## src/rtl/sw_btn_reader_pkg.sv

```systemverilog
// sw_btn_reader_pkg: widths, read-select encodings and field offsets shared with the bus decoder
package sw_btn_reader_pkg;
    localparam int SW_W  = 24;
    localparam int BTN_W = 5;
    localparam int IN_W  = SW_W + BTN_W;
    localparam logic SEL_SW  = 1'b0;
    localparam logic SEL_BTN = 1'b1;
    localparam int BTN_PEND_LSB = 0;
    localparam int BTN_LVL_LSB  = 8;
    function automatic logic [31:0] btn_word(logic [BTN_W-1:0] lvl, logic [BTN_W-1:0] pend);
        logic [31:0] w;
        w = '0;
        w[BTN_LVL_LSB +: BTN_W]  = lvl;
        w[BTN_PEND_LSB +: BTN_W] = pend;
        return w;
    endfunction
endpackage

```

## src/rtl/sw_btn_reader_debounce_bit.sv

```systemverilog
// debounce_bit: 2-flop synchronizer plus two-tick agreement filter for one input bit
module debounce_bit (
    input  logic clk,
    input  logic rst,
    input  logic tick,
    input  logic din,
    output logic dout
);
    logic s1_q, s1_d, s2_q, s2_d, samp_q, samp_d, stable_q, stable_d;
    // sync chain shifts every cycle; samp/stable only move on a tick, stable only when two ticks agree
    always_comb begin
        s1_d     = din;
        s2_d     = s1_q;
        samp_d   = tick ? s2_q : samp_q;
        stable_d = (tick && s2_q == samp_q) ? s2_q : stable_q;
    end
    // state registers with synchronous active-low reset
    always_ff @(posedge clk) begin
        if (!rst) begin
            s1_q     <= 1'b0;
            s2_q     <= 1'b0;
            samp_q   <= 1'b0;
            stable_q <= 1'b0;
        end else begin
            s1_q     <= s1_d;
            s2_q     <= s2_d;
            samp_q   <= samp_d;
            stable_q <= stable_d;
        end
    end
    assign dout = stable_q;
endmodule

```

## src/rtl/sw_btn_reader.sv

```systemverilog
// sw_btn_reader: debounced switch/button input register with sticky button-press flags
module sw_btn_reader
    import sw_btn_reader_pkg::*;
#(
    parameter int DB_TICK = 1_000_000,
    parameter int DB_CW   = 20
) (
    input  logic              clk,
    input  logic              rst,
    input  logic [SW_W-1:0]   sw,
    input  logic [BTN_W-1:0]  btn,
    input  logic              rd_en,
    input  logic              rd_sel,
    output logic [31:0]       rdata,
    output logic              rvalid
);
    logic [DB_CW-1:0] cnt_q, cnt_d;
    logic             tick;
    logic [IN_W-1:0]  stable;
    logic [SW_W-1:0]  stable_sw;
    logic [BTN_W-1:0] stable_btn, stable_btn_d_q, stable_btn_d_d, pend_q, pend_d, btn_rise;
    logic [31:0]      rdata_q, rdata_d;
    logic             rvalid_q, rvalid_d, rd_btn;

    assign tick = (cnt_q == DB_CW'(DB_TICK - 1));

    for (genvar g = 0; g < IN_W; g++) begin : g_db
        debounce_bit u_db (
            .clk  (clk),
            .rst  (rst),
            .tick (tick),
            .din  (g < SW_W ? sw[g % SW_W] : btn[(g - SW_W) % BTN_W]),
            .dout (stable[g])
        );
    end

    assign stable_sw  = stable[SW_W-1:0];
    assign stable_btn = stable[IN_W-1:SW_W];
    assign btn_rise   = stable_btn & ~stable_btn_d_q;
    assign rd_btn     = rd_en && (rd_sel == SEL_BTN);

    // free-running tick counter, edge detect, sticky pend (a same-cycle rise beats the clear) and read mux
    always_comb begin
        cnt_d          = tick ? '0 : cnt_q + DB_CW'(1);
        stable_btn_d_d = stable_btn;
        pend_d         = (rd_btn ? '0 : pend_q) | btn_rise;
        rdata_d        = !rd_en ? rdata_q
                       : (rd_sel == SEL_BTN) ? btn_word(stable_btn, pend_q)
                       : {8'h00, stable_sw};
        rvalid_d       = rd_en;
    end

    // state registers with synchronous active-low reset
    always_ff @(posedge clk) begin
        if (!rst) begin
            cnt_q          <= '0;
            stable_btn_d_q <= '0;
            pend_q         <= '0;
            rdata_q        <= '0;
            rvalid_q       <= 1'b0;
        end else begin
            cnt_q          <= cnt_d;
            stable_btn_d_q <= stable_btn_d_d;
            pend_q         <= pend_d;
            rdata_q        <= rdata_d;
            rvalid_q       <= rvalid_d;
        end
    end

    assign rdata  = rdata_q;
    assign rvalid = rvalid_q;
endmodule

```

## config.mk

```make
export PLATFORM = asap7
export DESIGN_NAME = sw_btn_reader
export DESIGN_NICKNAME = d
export VERILOG_FILES = /design/src/rtl/sw_btn_reader_pkg.sv /design/src/rtl/sw_btn_reader_debounce_bit.sv /design/src/rtl/sw_btn_reader.sv
export SDC_FILE = /design/constraint.sdc
export NUM_CORES = 1
export LEC_CHECK = 0
export BUFFER_PORTS_ARGS = -buffer_cell BUFx4_ASAP7_75t_R
export CORE_UTILIZATION = 50
export CORNER = TC
export DETAILED_ROUTE_END_ITERATION = 6
export GPL_ROUTABILITY_DRIVEN = 0
export PLACE_DENSITY = 0.74
export SYNTH_ARGS = -nofsm -noshare
export SYNTH_HDL_FRONTEND = slang
export SYNTH_SLANG_ARGS = --single-unit
```

## constraint.sdc

```tcl
# times in ps, capacitances in fF
create_clock -name clk -period 815 [get_ports clk]
set_clock_uncertainty 10 [all_clocks]
set_input_delay 122.25 -clock clk [delete_from_list [all_inputs] [get_ports clk]]
set_output_delay 122.25 -clock clk [all_outputs]
set_load 0.5 [all_outputs]
```

## asap7_excerpts/config.mk

```make
# From asap7/config.mk (excerpt)
# A value set with ?= is a default, which the design's own settings replace.
export DONT_USE_CELLS          = *x1p*_ASAP7* *xp*_ASAP7*
export DONT_USE_CELLS          += SDF* ICG*
export MIN_ROUTING_LAYER       ?= M2
export MIN_CLK_ROUTING_LAYER   ?= M4
export MAX_ROUTING_LAYER       ?= M7
```

## asap7_excerpts/tech.lef

```lef
# From asap7/lef/asap7_tech_1x_201209.lef (excerpt)
LAYER M1
  TYPE ROUTING ;
  DIRECTION VERTICAL ;
  PITCH 0.036 ;
  WIDTH 0.018 ;
END M1
LAYER M2
  TYPE ROUTING ;
  DIRECTION HORIZONTAL ;
  WIDTH 0.018 ;
  PITCH 0.045 0.036 ;
END M2
LAYER M3
  TYPE ROUTING ;
  DIRECTION VERTICAL ;
  PITCH 0.036 ;
  WIDTH 0.018 ;
END M3
LAYER M4
  TYPE ROUTING ;
  DIRECTION HORIZONTAL ;
  PITCH 0.048 ;
  WIDTH 0.024 ;
END M4
LAYER M5
  TYPE ROUTING ;
  DIRECTION VERTICAL ;
  PITCH 0.048 ;
  WIDTH 0.024 ;
END M5
LAYER M6
  TYPE ROUTING ;
  DIRECTION HORIZONTAL ;
  PITCH 0.064 ;
  WIDTH 0.032 ;
END M6
LAYER M7
  TYPE ROUTING ;
  DIRECTION VERTICAL ;
  PITCH 0.064 ;
  WIDTH 0.032 ;
  TYPE ROUTING ;
  DIRECTION VERTICAL ;
END M7
# From asap7/lef/asap7sc7p5t_28_R_1x_220121a.lef (excerpt)
SITE asap7sc7p5t
  CLASS CORE ;
  SIZE 0.054 BY 0.270 ;
END asap7sc7p5t
```

## asap7_excerpts/setRC.tcl

```tcl
# From asap7/setRC.tcl (excerpt)
# Resistance in kohm and capacitance in fF, per um of wire. Final timing uses extracted values instead.
set_layer_rc -layer M2 -resistance 4.62311E-02 -capacitance 1.84542E-01
set_layer_rc -layer M3 -resistance 3.63251E-02 -capacitance 1.53955E-01
set_layer_rc -layer M4 -resistance 2.03083E-02 -capacitance 1.89434E-01
set_layer_rc -layer M5 -resistance 1.93005E-02 -capacitance 1.71593E-01
set_layer_rc -layer M6 -resistance 1.18619E-02 -capacitance 1.76146E-01
set_layer_rc -layer M7 -resistance 1.25311E-02 -capacitance 1.47030E-01
set_wire_rc -signal -resistance 3.23151E-02 -capacitance 1.73323E-01
set_wire_rc -clock -resistance 5.13971E-02 -capacitance 1.44549E-01
```

## asap7_excerpts/cells.lib

```liberty
/* An excerpt, not the whole library; the values are those that the flow read. Cells: for some kinds
   of gate, the type with the most instances after synthesis of run 1. It also covers part of the
   worst setup path after layout of run 1. Some of that path's arcs have their delay table, in full.
   The other tables are samples, cut to their first index points. All files have the units and
   conditions of the first. Everything else is left out. */
/* asap7/lib/NLDM/asap7sc7p5t_INVBUF_RVT_TT_nldm_220122.lib.gz */
library (asap7sc7p5t_INVBUF_RVT_TT_nldm_211120) {
  delay_model : table_lookup;
  capacitive_load_unit (1,ff);
  leakage_power_unit : "1pW";
  time_unit : "1ps";
  voltage_unit : "1V";
  nom_temperature : 25;
  nom_voltage : 0.7;
  operating_conditions (PVT_0P7V_25C) {
    process : 1;
    temperature : 25;
    voltage : 0.7;
  }
  cell (BUFx2_ASAP7_75t_R) {
    area : 0.0729;
    leakage_power () {
      value : 136.426;
    }
    pin (Y) {
      direction : output;
      function : "A";
    }
    pin (A) {
      direction : input;
      capacitance : 0.534279;
      rise_capacitance : 0.534279;
      fall_capacitance : 0.53423;
    }
  }
  cell (INVx1_ASAP7_75t_R) {
    area : 0.04374;
    leakage_power () {
      value : 51.1588;
    }
    pin (Y) {
      direction : output;
      function : "!A";
    }
    pin (A) {
      direction : input;
      capacitance : 0.619928;
      rise_capacitance : 0.619928;
      fall_capacitance : 0.619647;
    }
  }
}
/* asap7/lib/NLDM/asap7sc7p5t_OA_RVT_TT_nldm_211120.lib.gz */
library (asap7sc7p5t_OA_RVT_TT_nldm_211120) {
  cell (OA211x2_ASAP7_75t_R) {
    area : 0.11664;
    leakage_power () {
      value : 158.446;
    }
    pin (Y) {
      direction : output;
      function : "(A1 * B * C) + (A2 * B * C)";
    }
    pin (A1) {
      direction : input;
      capacitance : 0.488092;
      rise_capacitance : 0.483123;
      fall_capacitance : 0.488092;
    }
    pin (A2) {
      direction : input;
      capacitance : 0.516908;
      rise_capacitance : 0.516651;
      fall_capacitance : 0.516908;
    }
    pin (B) {
      direction : input;
      capacitance : 0.393812;
      rise_capacitance : 0.393812;
      fall_capacitance : 0.387549;
    }
    pin (C) {
      direction : input;
      capacitance : 0.404454;
      rise_capacitance : 0.404454;
      fall_capacitance : 0.395856;
    }
  }
}
/* asap7/lib/NLDM/asap7sc7p5t_SEQ_RVT_TT_nldm_220123.lib */
library (asap7sc7p5t_SEQ_RVT_TT_nldm_220123) {
  power_lut_template (passive_power_template_7x1) {
    variable_1 : input_transition_time;
  }
  cell (DFFHQNx1_ASAP7_75t_R) {
    area : 0.2916;
    leakage_power () {
      value : 229.737;
    }
    pin (QN) {
      direction : output;
      function : "IQN";
    }
    pin (CLK) {
      direction : input;
      capacitance : 0.474736;
      rise_capacitance : 0.474467;
      fall_capacitance : 0.474736;
      internal_power () {
        when : "(!D * !QN)";
        fall_power (passive_power_template_7x1) {
          index_1 ("5, 10, 20");
          values ( \
            "0.573837, 0.570405, 0.564506" \
          );
        }
      }
    }
    pin (D) {
      direction : input;
      capacitance : 0.558822;
      rise_capacitance : 0.558822;
      fall_capacitance : 0.555706;
    }
    ff (IQN,IQNN) {
      clocked_on : "CLK";
      next_state : "!D";
    }
  }
}
/* asap7/lib/NLDM/asap7sc7p5t_SIMPLE_RVT_TT_nldm_211120.lib.gz */
library (asap7sc7p5t_SIMPLE_RVT_TT_nldm_211120) {
  lu_table_template (delay_template_7x7_x1) {
    variable_1 : input_net_transition;
    variable_2 : total_output_net_capacitance;
  }
  cell (AND2x2_ASAP7_75t_R) {
    area : 0.08748;
    leakage_power () {
      value : 149.786;
    }
    pin (Y) {
      direction : output;
      function : "(A * B)";
    }
    pin (A) {
      direction : input;
      capacitance : 0.483326;
      rise_capacitance : 0.483326;
      fall_capacitance : 0.470103;
    }
    pin (B) {
      direction : input;
      capacitance : 0.526322;
      rise_capacitance : 0.526025;
      fall_capacitance : 0.526322;
    }
  }
  cell (NAND3x1_ASAP7_75t_R) {
    area : 0.16038;
    pin (Y) {
      direction : output;
      function : "(!A) + (!B) + (!C)";
      timing () {
        related_pin : "A";
        timing_sense : negative_unate;
        timing_type : combinational;
        cell_rise (delay_template_7x7_x1) {
          index_1 ("5, 10, 20, 40, 80, 160, 320");
          index_2 ("0.72, 1.44, 2.88, 5.76, 11.52, 23.04, 46.08");
          values ( \
            "9.71966, 12.912, 18.8652, 30.5001, 53.3119, 98.8595, 189.72", \
            "11.3583, 14.5689, 20.5383, 32.164, 55.0743, 100.603, 191.537", \
            "14.7133, 18.0417, 23.9237, 35.6687, 58.6012, 104.261, 195.142", \
            "19.5648, 24.0707, 31.2752, 42.906, 65.9822, 111.641, 202.353", \
            "26.5567, 32.7135, 42.4809, 57.1738, 81.1488, 126.105, 217.32", \
            "37.1159, 45.3909, 58.5854, 78.8915, 109.682, 156.915, 247.111", \
            "53.4561, 64.2984, 82.1594, 109.106, 151.982, 214.241, 308.337" \
          );
        }
      }
    }
    pin (A) {
      direction : input;
      capacitance : 1.29358;
      rise_capacitance : 1.29249;
      fall_capacitance : 1.29358;
    }
    pin (B) {
      direction : input;
      capacitance : 1.26033;
      rise_capacitance : 1.26033;
      fall_capacitance : 1.20717;
    }
    pin (C) {
      direction : input;
      capacitance : 1.208;
      rise_capacitance : 1.208;
      fall_capacitance : 1.14982;
    }
  }
  cell (NOR2x1_ASAP7_75t_R) {
    area : 0.08748;
    pin (Y) {
      direction : output;
      function : "(!A * !B)";
      timing () {
        related_pin : "B";
        timing_sense : negative_unate;
        timing_type : combinational;
        cell_fall (delay_template_7x7_x1) {
          index_1 ("5, 10, 20, 40, 80, 160, 320");
          index_2 ("0.72, 1.44, 2.88, 5.76, 11.52, 23.04, 46.08");
          values ( \
            "7.43746, 9.9339, 14.7059, 24.0768, 42.7838, 80.1094, 154.764", \
            "9.06089, 11.5417, 16.4448, 25.7787, 44.5342, 81.8424, 156.466", \
            "11.6821, 14.8341, 19.867, 29.299, 48.0189, 85.2409, 159.968", \
            "15.2783, 19.5744, 26.2043, 36.3938, 55.0684, 92.5107, 166.811", \
            "20.1884, 25.9605, 35.1044, 48.7026, 69.7167, 107.044, 181.205", \
            "26.9752, 34.8514, 47.2917, 66.0905, 94.0984, 135.964, 210.14", \
            "36.3657, 47.0843, 63.6853, 89.4632, 127.108, 184.665, 268.804" \
          );
        }
      }
    }
    pin (A) {
      direction : input;
      capacitance : 1.00136;
      rise_capacitance : 0.963743;
      fall_capacitance : 1.00136;
    }
    pin (B) {
      direction : input;
      capacitance : 1.01718;
      rise_capacitance : 1.01718;
      fall_capacitance : 1.01471;
    }
  }
}
```

### Word-level counts from Yosys, hierarchy flattened

Cells that the tools add are included.

| storage, ports and cells | value |
|---|---|
| flip-flop bits (word level) | 179 |
| input port bits | 33 |
| logic and storage cells | 189 |
| output and inout port bits | 33 |

| cells by class | value |
|---|---|
| equality and inequality tests | 30 |
| $add $sub $neg | 1 |
| bitwise logic cells | 4 |
| mux-type cells | 2 |
| reduce and logical (&&, ||, !) cells | 31 |

Operator list:

| cell | count |
|---|---|
| logical AND 1 bit | 30 |
| equality test 1 bit | 29 |
| two-way mux 24 bit | 1 |
| adder 20 x 1 -> 20 bit, second input constant | 1 |
| equality test 20 bit, second input constant | 1 |
| bitwise AND 5 bit | 1 |
| two-way mux 5 bit | 1 |
| NOT 5 bit | 1 |
| OR 5 bit | 1 |
| OR reduction 2 bit | 1 |
| NOT 1 bit | 1 |

### Depth between registers and ports, before layout

Gate-level depths: netlist of run 1.

| logic depth | value |
|---|---|
| word-level depth | 3 |
| gate-level depth with buffers | 9 |
| gate-level depth less buffers | 5 |

### Modules after synthesis

Synthesis of run 1 repeated with hierarchy kept, for this count alone.

| unflattened totals | value |
|---|---|
| cell total of the unflattened synthesis | 697 |
| area total of the unflattened synthesis | 94.843 sq um |

By module, submodules not included:

| module | seq. area each (sq um) | cells an instance | times used | area each (sq um) |
|---|---|---|---|---|
| debounce_bit | 1.166 | 15 | 29 | 2.041 |
| sw_btn_reader | 16.038 | 262 | 1 | 35.648 |

### Least setup slack after synthesis of run 1

OpenSTA, ideal clock, no wires.

| path | value |
|---|---|
| path kind | register to register |
| start point | register cnt_q[0] |
| end point | register cnt_q[19] |
| library setup time | 20.3 ps |
| arrival time | 292.1 ps |
| buffers on the path | 2 |
| clock period less this slack | 322.4 ps |
| stages on the path, launching flop included | 8 |
| required time | 784.7 ps |
| slack | 492.6 ps |
| cell sequence | DFFHQNx1 -> OR5x1 -> BUFx3 -> OR4x1 -> BUFx6f -> OR4x1 -> XOR2x2 -> AND3x1 |

| between the ends | value |
|---|---|
| word-level cells in the longest chain between the ends | 2 |
| elaborated cells between the ends (all ways) | 3 |
| classes of those cells | add/sub (1); eq/ne (1); reduce/logical (1) |

RTL lines:

| item | RTL line | text |
|---|---|---|
| start, declared | sw_btn_reader.sv:17 | `logic [DB_CW-1:0] cnt_q, cnt_d;` |
| start signal, assigned | sw_btn_reader.sv:62 | `cnt_q <= cnt_d;` |
| parallel branches: the longest is 2 deep, another holds adder 20 x 1 -> 20 bit | -- |  |

Parallel ways; which one is timed is not known.
A chain may end at the register's enable or synchronous reset.

### Final worst setup path of run 1

| path | value |
|---|---|
| start point | register cnt_q[0] |
| end point | register g_db[19].u_db.samp_q |

| between the ends | value |
|---|---|
| word-level cells in the longest chain between the ends | 1 |

RTL lines:

| item | RTL line | text |
|---|---|---|
| equality test 20 bit | sw_btn_reader.sv:25 | `assign tick = (cnt_q == DB_CW'(DB_TICK - 1));` |
| end signal, assigned | sw_btn_reader_debounce_bit.sv:27 | `samp_q <= samp_d;` |
| end, declared | sw_btn_reader_debounce_bit.sv:9 | `logic s1_q, s1_d, s2_q, s2_d, samp_q, samp_d, stable_q, stable_d;` |

Every way passes these cells.

### Use of the excerpt's cells after synthesis of run 1

Cells by type:

| cell type | count | total area (sq um) |
|---|---|---|
| DFFHQNx1 | 171 | 49.864 |
| INVx1 | 120 | 5.249 |
| OA211x2 | 82 | 9.564 |
| BUFx2 | 62 | 4.520 |
| AND2x2 | 60 | 5.249 |
| NOR2x1 | 41 | 3.587 |
| NAND3x1 | 1 | 0.160 |
| types not in the excerpt (22) | 255 | 25.063 |
| all cells | 792 | 103.256 |

### Slew, load and delay along the final worst setup path of run 1

With extracted wires. A load is pins plus wire; the timer also models wire resistance, so a delay can differ from the table's value at that load.

| start of the path | value |
|---|---|
| path kind | register to register |
| launch clock arrival | 84.8 ps |

Arcs:

| cell type | pins | edges | input wire delay (ps) | slew at the input (ps) | output load (fF) | cell delay (ps) |
|---|---|---|---|---|---|---|
| DFFHQNx1 | CLK->QN | rise->rise | 0.0 | 17.8 | 4.18 | 69.8 |
| OR5x1 | A->Y | rise->rise | 0.2 | 49.3 | 5.20 | 46.5 |
| NOR2x1 | B->Y | rise->fall | 0.5 | 51.7 | 1.41 | 21.2 |
| NAND3x1 | A->Y | fall->rise | 0.1 | 24.7 | 23.96 | 106.1 |
| NOR2x1 | B->Y | rise->fall | 6.7 | 236.9 | 21.92 | 151.4 |
| OA211x2 | A2->Y | fall->fall | 6.0 | 211.1 | 0.78 | 73.4 |

| at the end point | value |
|---|---|
| arrival time | 566.9 ps |
| required time | 880.8 ps |
| slack | 313.9 ps |

==> summary.md, run 1 <==
| Metric | Value |
|---|---|
| CTS tree | `built` |
| CTS max path bufs | `2` |
| GRT Resource Usage Total | `7.98%` |
| ANT cells | `0` |
| GRT overflow | `0` |
| I/O pins | `66` |
| Num CTS Buffers | `17` |
| CP max-delay cell | `NOR2x1` |
| Slew @ Worst Pin | `248 ps` |
| Register area | `49.9 um^2` |
| Cts hold-fix bufs | `0` |
| Grt M3 use | `16.3%` |
| Critical path type | `reg2reg` |
| Drt total wl | `1.73 mm` |
| Final setup viols | `0` |
| RSZ-0062 raised after global routing | `no` |
| Placed Area | `107 um^2` |
| Post-CTS setup buffer count | `0` |
| Setup TNS | `0 ps` |
| Synthesized area | `103 um^2` |
| H-tree depth | `4` |
| Drt via density | `7.12` |
| Final instance area | `114 um^2` |
| Slew margin rel. | `22.4%` |
| Wire length per cell | `1.87 um` |
| Clock sinks | `171` |
| Largest delay share family, worst path | `simple AND/OR/NAND/NOR gates` |
| # port buffers | `57` |
| Post-Synthesis Cells | `792` |
| Max FO, Critical Path | `30` |
| Total vias in the final route | `6,589` |
| Multi-input gate area | `42.9 um^2` |
| Worst-Skew Late Latency | `85 ps` |
| Commonest non-fill, non-tap cell in the layout | `DFFHQNx1` |
| Ordered list of cells on the worst path | `OR5x1, NOR2x1, NAND3x1, NOR2x1, OA211x2` |
| PwrDens | `4550 nW/um^2` |
| Sequential area share after synthesis | `48.3%` |
| Peak Freq | `2000 MHz` |
| Most frequent cells in the layout | `DFFHQNx1, INVx1, OA211x2, AND2x2, BUFx4` |
| Required time of the worst setup path | `881 ps` |
| Synth unique cells | `29` |
| YS warnings | `1` |
| Global Route M2 Usage | `17.6%` |
| CORE AREA | `201 um^2` |
| Die ar. | `268 um^2` |
| Detailed placer's ending HPWL | `1.11 mm` |
| Avg Inst Size Synth | `0.130 um^2` |
| Final worst-path cycle share | `61.5%` |
| Nets@finish | `842` |
| CP Data Arrival Time | `567 ps` |
| GRT Max-Usage Layer | `M2` |
| Crit path time final | `501 ps` |
| First-pass GRT wire length | `2.80 mm` |
| Worst Path Buf+Inv | `0` |
| Routed Antenna Nets | `0` |
| Setup crit start kind | `flip-flop` |
| Worst Hold Class | `reg2reg` |
| Syn-to-layout area delta | `10.5%` |
| DR DRC count | `0` |
| Clock transition at path regs | `18 ps` |
| Die H | `16.4 um` |
| Maxcap violations | `0` |
| Lkg Pwr | `112 nW` |
| Vias in the first global route | `6,190` |
| M4 usage | `2.44%` |
| Post-CTS sizing | `0` |
| Root Buffer | `BUFx4` |
| CP endpoint kind | `flip-flop` |
| DIE WIDTH | `16.4 um` |
| Worst vdd ir | `1.43 mV` |
| Outcome | `finished clean` |
| Final Slew Violations | `0` |
| Most Frequent Cell on Critical Path | `NOR2x1` |
| Initial Util | `51.4%` |
| Synthesized flop and latch total | `171` |
| Largest net degree at the start of global routing | `100` |
| First-pass DRT Iterations | `4` |
| Hold Vio Cnt, Final | `0` |
| Number of DRC markers in iteration 0 | `208` |
| FP Rows | `52` |
| CP peak stage delay | `151 ps` |
| Number of fill cells | `966` |
| Share of cells above drive strength 1 | `35.9%` |
-- routing by layer --
metal / vias to the layer above / wire, um
M7: - / 0
M6: 0 / 0
M5: 0 / 52
M4: 56 / 135
M3: 358 / 861
M2: 3499 / 679
M1: 2676 / -
-- per-stage QoR --
| stage | total power [mW] | std cells | util [%] | setup slack (ps) | hold slack (ps) |
|---|---|---|---|---|---|
| floorplan | 0.283 | 799 | - | 493 | 38.9 |
| detailed placement | 0.289 | 894 | 53.5 | 324 | 39.1 |
| finish | 0.519 | 926 | 56.8 | 314 | 35.0 |
| CTS | 0.521 | 926 | 56.8 | 326 | 35.8 |
| global placement | 0.289 | 894 | 53.5 | 332 | 39.0 |
| global route | 0.528 | 926 | 56.8 | 300 | 37.1 |
-- final cells by class --
cell class / count / area share, %
clock inverters: 10 / 1.47
clock buffers: 22 / 4.35
repair buffers: 59 / 5.25
multi-input cells: 432 / 37.6
inverters: 120 / 4.61
flip-flops and latches: 171 / 43.7
tie cells: 8 / 0.307
well taps: 104 / 2.66
-- flip-flops by register name, summed over array words and instances, names as in the netlist --
signal / count
g_db.u_db.dout: 29
g_db.u_db.s1_q: 29
g_db.u_db.s2_q: 29
g_db.u_db.samp_q: 29
rdata: 24
cnt_q: 20
pend_q: 5
stable_btn_d_q: 5
rvalid: 1
-- logic make-up (layout without fill, tap and decap cells) --
family,after synthesis,count (layout),synth area share (%)
xor gates and xnor gates,6,6,0.946
DFF,171,171,48.3
other,1,8,0.0424
AOI/OAI and AO/OA,161,161,16.8
and+or+nand+nor,265,265,23.8
buffers and inverters,188,211,10.1
-- power by group --
group | total (mW) | switching, mW | internal, mW
registers | 0.256 | 0.00256 | 0.254
clock network | 0.239 | 0.102 | 0.136
logic | 0.0241 | 0.0119 | 0.0121
total | 0.519 | 0.117 | 0.402
-- cells in the mapped netlist --
master    count  area share (%)
AOI21x1       1            0.11
NOR2x2        1            0.14
NAND2x1      34             2.9
XNOR2x1       1            0.17
AND5x1       29             3.3
INVx1       120             5.1
AND3x1       11            0.93
OA211x2      82             9.3
TIELOx1       1           0.042
NOR2x1       41             3.5
DFFHQNx1    171              48
AND4x2        1            0.11
AND4x1       10            0.99
AO32x1        5            0.56
AO21x1       29             2.5
OAI21x1       5            0.56
BUFx3         4            0.34
OR3x2        10            0.99
OR5x1         2            0.23
NAND3x1       1            0.16
AND2x2       60             5.1
OR3x1        56             4.7
OA21x2       39             3.9
BUFx6f        2            0.28
OR4x1         4            0.40
XNOR2x2       1            0.16
BUFx2        62             4.4
XOR2x2        4            0.62
OR2x2         5            0.42
-- final timing paths --
path                           start              endpoint  slack, ps  cells after the start
setup / recovery            cnt_q[0]  g_db[19].u_db.samp_q        314                      5
hold / removal    g_db[22].u_db.s1_q    g_db[22].u_db.s2_q         35                      1
setup reg to reg            cnt_q[0]  g_db[19].u_db.samp_q        314                      5
hold reg to reg   g_db[22].u_db.s1_q    g_db[22].u_db.s2_q         35                      1
No activity file was read; power rests on OpenSTA's default activity.
==> run 2, diff against run 1 <==
PLACE_DENSITY = 0.77   (was 0.74)
clock period = 415 ps   (was 815 ps; I/O delays follow)
==> summary.md, run 2 (same netlist as run 1, synthesis figures left out) <==
| Metric | Value |
|---|---|
| Outcome | `finished clean` |
| Max FO, Critical Path | `29 (-3.3%)` |
| ANT cells | `0 (unchanged)` |
| Number of fill cells | `974 (+0.83%)` |
| Design Power | `1.01 mW (+96%)` |
| Post-CTS sizing | `0 (unchanged)` |
| Setup crit start kind | `flip-flop` |
| Final worst-path cycle share | `84.2% (+23 points)` |
| Die H | `16.4 um (unchanged)` |
| Worst-Skew Late Latency | `85 ps (about the same)` |
| DIE WIDTH | `16.4 um (unchanged)` |
| Worst Path Buf+Inv | `0 (unchanged)` |
| Die ar. | `268 um^2 (unchanged)` |
| First-pass GRT wire length | `2.70 mm (-3.7%)` |
| Hold path cells | `3 (+2)` |
| WL M4 | `124 um (-8.1%)` |
| Critical path type | `reg2reg` |
| Largest net degree at the start of global routing | `51 (-49%)` |
| Num CTS Buffers | `17 (unchanged)` |
| Slew margin rel. | `63.5% (+41 points)` |
| Setup TNS | `0 ps (unchanged)` |
| RR Startpoint | `cnt_q[0]` |
| CP max-delay cell | `OR5x1` |
| Hold Crit Endpoint | `g_db[9].u_db.s1_q` |
| FP Rows | `52 (unchanged)` |
| Drt total wl | `1.65 mm (-4.7%)` |
| Total vias in the final route | `6,489 (-1.5%)` |
| H-tree depth | `4 (unchanged)` |
| CP endpoint kind | `flip-flop` |
| Hold Startpoint | `sw[9]` |
| Initial Util | `51.4% (unchanged)` |
| Ordered list of cells on the worst path | `OR5x1, OR2x2, NOR2x2, AND5x1, OR3x1` |
| Syn-to-layout area delta | `12.7%` |
| Number of DRC markers in iteration 0 | `186 (-11%)` |
| R2R Path End | `g_db[15].u_db.dout` |
| Wire length per cell | `1.71 um (-8.4%)` |
| CP peak stage delay | `68 ps (-84 ps)` |
| First-pass DRT Iterations | `4 (unchanged)` |
| Crit path time final | `349 ps (-152 ps)` |
| Final setup viols | `0 (unchanged)` |
| DR DRC count | `0 (unchanged)` |
| CTS tree | `built` |
| Cts hold-fix bufs | `29 (+29)` |
| Clock sinks | `171 (unchanged)` |
| M2 wire length | `666 um (-1.9%)` |
| Hold Vio Cnt, Final | `0 (unchanged)` |
| RSZ-0062 raised after global routing | `no` |
| Drt via density | `6.73 (-5.4%)` |
| Root Buffer | `BUFx4` |
| Most frequent cells in the layout | `DFFHQNx1, INVx1, OA211x2, AND2x2, BUFx4` |
| # port buffers | `57 (unchanged)` |
| Commonest non-fill, non-tap cell in the layout | `DFFHQNx1` |
| Detailed placer's ending HPWL | `1.05 mm (-5.7%)` |
| PwrDens | `8720 nW/um^2 (+92%)` |
| M3 wire len | `808 um (-6.2%)` |
| Share of cells above drive strength 1 | `38.7% (+2.8 points)` |
| Reg2Reg Setup Slack | `66 ps (-248 ps)` |
| Vias in the first global route | `6,010 (-2.9%)` |
| Nets@finish | `880 (+4.5%)` |
| Worst Hold Class | `in2reg` |
| GRT overflow | `0 (unchanged)` |
| Multi-input gate area | `42.9 um^2 (unchanged)` |
| CTS max path bufs | `2 (unchanged)` |
| Lkg Pwr | `115 nW (+3.1%)` |
| Clock transition at path regs | `17 ps (about the same)` |
| Register area | `49.9 um^2 (unchanged)` |
| Maxcap violations | `0 (unchanged)` |
| Required time of the worst setup path | `476 ps (-405 ps)` |
| Setup crit start | `cnt_q[0]` |
| Worst vdd ir | `2.82 mV (+97%)` |
| Post-CTS setup buffer count | `0 (unchanged)` |
| Routed Antenna Nets | `0 (unchanged)` |
| GRT Resource Usage Total | `7.70% (-0.27 points)` |
| Slew @ Worst Pin | `117 ps (-131 ps)` |
| FF-to-FF path depth | `5 (unchanged)` |
| Final Slew Violations | `0 (unchanged)` |
| CORE AREA | `201 um^2 (unchanged)` |
| Largest delay share family, worst path | `simple AND/OR/NAND/NOR gates` |
| Peak Freq | `2860 MHz (+43%)` |
| CP Data Arrival Time | `410 ps (-157 ps)` |
| I/O pins | `66 (unchanged)` |
==> run 2: cell count changes in the layout (fill, tap and decap cells not counted), sizes merged <==
cell	before	now
BUF	81	124
INV	127	125
CKINVDC	3	0
==> run 2: worst max-delay path by stage <==
| stage | endpoint | slack [ps] | cells after the start |
|---|---|---|---|
| after floorplan | cnt_q[19] | 93 | 7 |
| after global placement | g_db[0].u_db.dout | 79 | 5 |
| after detailed placement | g_db[12].u_db.dout | 74 | 5 |
| after CTS | g_db[12].u_db.dout | 73 | 5 |
| after global routing | g_db[12].u_db.dout | 59 | 5 |
| final | g_db[15].u_db.dout | 66 | 5 |
==> run 2: per-stage QoR <==
stage          cells  utilization (%)  instance area [um^2]  hold slack [ps]  worst slack, ps
5_1_grt          964             57.9                   116             3.63             59.1
6_report         964             57.9                   116             9.27             65.6
3_5_place_dp     903             54.0                   108             39.1             73.7
3_3_place_gp     903             54.0                   108             39.1             78.9
2_1_floorplan    799                -                   104             38.9             92.6
4_1_cts          964             57.9                   116             6.06             72.7
==> run 2: area by class of cell <==
type	count	share of cell area, %
sequential	171	42.8
multi-input combinational	432	36.9
timing repair buffer	97	7.79
clock buffer	27	4.68
inverter	120	4.52
tap	104	2.60
clock inverter	5	0.388
tie	8	0.301
==> run 2: where the power goes <==
part	internal [mW]	total [mW]	leakage (nW)	switching (mW)
combinational	0.0281	0.0529	68.5	0.0247
sequential	0.499	0.504	37.9	0.00498
clock	0.276	0.458	8.64	0.182
total	0.803	1.01	115	0.211
==> run 2: layer usage <==
layer | part of all wire [%] | track usage [%] | vias up
M3 | 49 | 15.1 | 263
M1 | - | - | 2752
M2 | 40 | 17.6 | 3421
M6 | 0 | 0 | 0
M5 | 3.0 | 2.50 | 0
M7 | 0 | 0 | -
M4 | 7.5 | 2.60 | 53
==> run 2: worst min-delay path: stages <==
cell and delay, ps:
BUFx2 15, BUFx4 23, AND2x2 18
==> run 3, diff against run 2 <==
PLACE_DENSITY = 0.74   (was 0.77)
clock period = 360 ps   (was 415 ps; I/O delays follow)
==> summary.md, run 3 (same netlist as run 1, synthesis figures left out) <==
| Metric | Value |
|---|---|
| Slew @ Worst Pin | `127 ps (+10.3 ps)` |
| Initial Util | `51.4% (unchanged)` |
| CORE AREA | `201 um^2 (unchanged)` |
| Largest net degree at the start of global routing | `64 (+25%)` |
| Most frequent cells in the layout | `DFFHQNx1, INVx1, OA211x2, AND2x2` |
| Root Buffer | `BUFx4` |
| CP endpoint kind | `flip-flop` |
| Register area | `49.9 um^2 (unchanged)` |
| Nets@finish | `912 (+3.6%)` |
| GRT Resource Usage Total | `8.27% (+0.57 points)` |
| Outcome | `finished clean` |
| FP Rows | `52 (unchanged)` |
| CTS max path bufs | `2 (unchanged)` |
| Drt total wl | `1.79 mm (+8.5%)` |
| Lkg Pwr | `119 nW (+3.2%)` |
| Detailed placer's ending HPWL | `1.16 mm (+11%)` |
| Drt via density | `6.92 (+2.8%)` |
| Crit path time final | `338 ps (-11.3 ps)` |
| CTS tree | `built` |
| DIE WIDTH | `16.4 um (unchanged)` |
| GRT overflow | `0 (unchanged)` |
| CP Data Arrival Time | `398 ps (-12 ps)` |
| Clock sinks | `171 (unchanged)` |
| # port buffers | `57 (unchanged)` |
| Share of cells above drive strength 1 | `40.9% (+2.2 points)` |
| Sequential Power Share | `47.3% (-2.4 points)` |
| Peak Freq | `2960 MHz (+3.3%)` |
| Number of DRC markers in iteration 0 | `205 (+10%)` |
| CP max-delay cell | `OR5x1` |
| Total vias in the final route | `6,892 (+6.2%)` |
| Max FO, Critical Path | `8 (-72%)` |
| Multi-input gate area | `42.9 um^2 (unchanged)` |
| RSZ-0062 raised after global routing | `no` |
| Pre-CTS setup slack | `23.2 ps (-50.5 ps)` |
| Largest delay share family, worst path | `simple AND/OR/NAND/NOR gates` |
| Worst-Skew Late Latency | `85 ps (about the same)` |
| Commonest non-fill, non-tap cell in the layout | `DFFHQNx1` |
| Worst Path Buf+Inv | `0 (unchanged)` |
| Post-CTS setup buffer count | `0 (unchanged)` |
| Required time of the worst setup path | `420 ps (-56 ps)` |
| Final worst-path cycle share | `93.9% (+9.7 points)` |
| DR DRC count | `0 (unchanged)` |
| GRT Max-Usage Layer | `M2` |
| Setup TNS | `0 ps (unchanged)` |
| Hold Vio Cnt, Final | `0 (unchanged)` |
| ANT cells | `0 (unchanged)` |
| Grt M3 use | `16.5% (+1.4 points)` |
| Clock transition at path regs | `17 ps (about the same)` |
| Vias in the first global route | `6,405 (+6.6%)` |
| Die H | `16.4 um (unchanged)` |
| Sw Ratio | `20.9% (+0.046 points)` |
| Routed Antenna Nets | `0 (unchanged)` |
| Wire length per cell | `1.80 um (+5.0%)` |
| Die ar. | `268 um^2 (unchanged)` |
| Logic pwr share | `5.5% (+0.3 points)` |
| Maxcap violations | `0 (unchanged)` |
| Final WS setup | `21.9 ps (-43.7 ps)` |
| I/O pins | `66 (unchanged)` |
| H-tree depth | `4 (unchanged)` |
| PwrDens | `10,300 nW/um^2 (+18%)` |
| Worst vdd ir | `3.70 mV (+31%)` |
| Syn-to-layout area delta | `15.7%` |
| Slew margin rel. | `60.2% (-3.2 points)` |
| CP peak stage delay | `71 ps (+3 ps)` |
| Pint | `971 uW (+21%)` |
| Final Slew Violations | `0 (unchanged)` |
| Critical path type | `reg2reg` |
| Most Frequent Cell on Critical Path | `OR5x1` |
| Setup crit start kind | `flip-flop` |
| Ordered list of cells on the worst path | `OR5x1, OR4x1, OR5x1, NAND2x1, AND4x2` |
| Worst Hold Class | `in2reg` |
| M4 usage | `2.49% (-0.10 points)` |
| Clock power share | `47.2% (+2.1 points)` |
| Number of fill cells | `968 (-0.62%)` |
| Global Route M2 Usage | `18.7% (+1.1 points)` |
| Psw | `256 uW (+21%)` |
| Num CTS Buffers | `17 (unchanged)` |
| First-pass DRT Iterations | `4 (unchanged)` |
| Final setup viols | `0 (unchanged)` |
| First-pass GRT wire length | `2.89 mm (+7.2%)` |
[run 3: cell count changes in the layout (fill, tap and decap cells not counted)]
cell	change
INVx3	-1
BUFx2	+26
BUFx3	+3
BUFx24	+1
INVx6	+2
BUFx10	+2
BUFx4f	-1
[run 3: power by group through the flow]
stage,clock network [mW],logic [mW],registers (mW)
after global routing,0.602,0.0717,0.579
after detailed placement,0,0.0577,0.599
after CTS,0.584,0.0654,0.580
final,0.579,0.0678,0.580
after floorplan,0,0.0410,0.599
after global placement,0,0.0566,0.599
[run 3: worst paths after layout]
check | startpoint | endpoint | slack, ps | depth (start not counted)
max | cnt_q[2] | cnt_q[18] | 22 | 5
min | sw[9] | g_db[9].u_db.s1_q | 18 | 4
max reg2reg | cnt_q[2] | cnt_q[18] | 22 | 5
min reg2reg | g_db[3].u_db.s1_q | g_db[3].u_db.s2_q | 35 | 1
[run 3: metal layers]
metal  wire length [um]  up-vias
M4                  142       62
M2                  694     3666
M7                    0        -
M6                    0        0
M5                   53        0
M3                  898      347
M1                    -     2817
[run 3: layout make-up]
| cell class | count | share of cell area, % |
|---|---|---|
| Clock inverter | 6 | 0.513 |
| Tie cell | 8 | 0.293 |
| Inverter | 120 | 4.41 |
| Timing Repair Buffer | 129 | 9.58 |
| Multi-Input combinational cell | 432 | 35.9 |
| Sequential cell | 171 | 41.7 |
| Clock buffer | 26 | 4.99 |
| Tap cell | 104 | 2.54 |
[run 3: what timing repair did]
item | in CTS | in global routing
hold buffers | 43 | 15
gates resized for setup | 0 | 0
endpoints found under the hold margin | 29 | 15
[run 3: through the flow]
step	cell area, um^2	std cells	util, %	total power, mW	hold WS, ps
global route	119	996	59.5	1.25	12.4
global placement	109	906	54.1	0.655	39.0
floorplan	104	799	-	0.640	38.9
finish	119	996	59.5	1.23	18.5
detailed placement	109	906	54.1	0.657	39.2
CTS	118	981	58.9	1.23	0.000833
[run 3: tightest hold or removal path, cell delays in order]
cell    delay (ps)
BUFx2           15
BUFx4           24
BUFx2           17
AND2x2          17
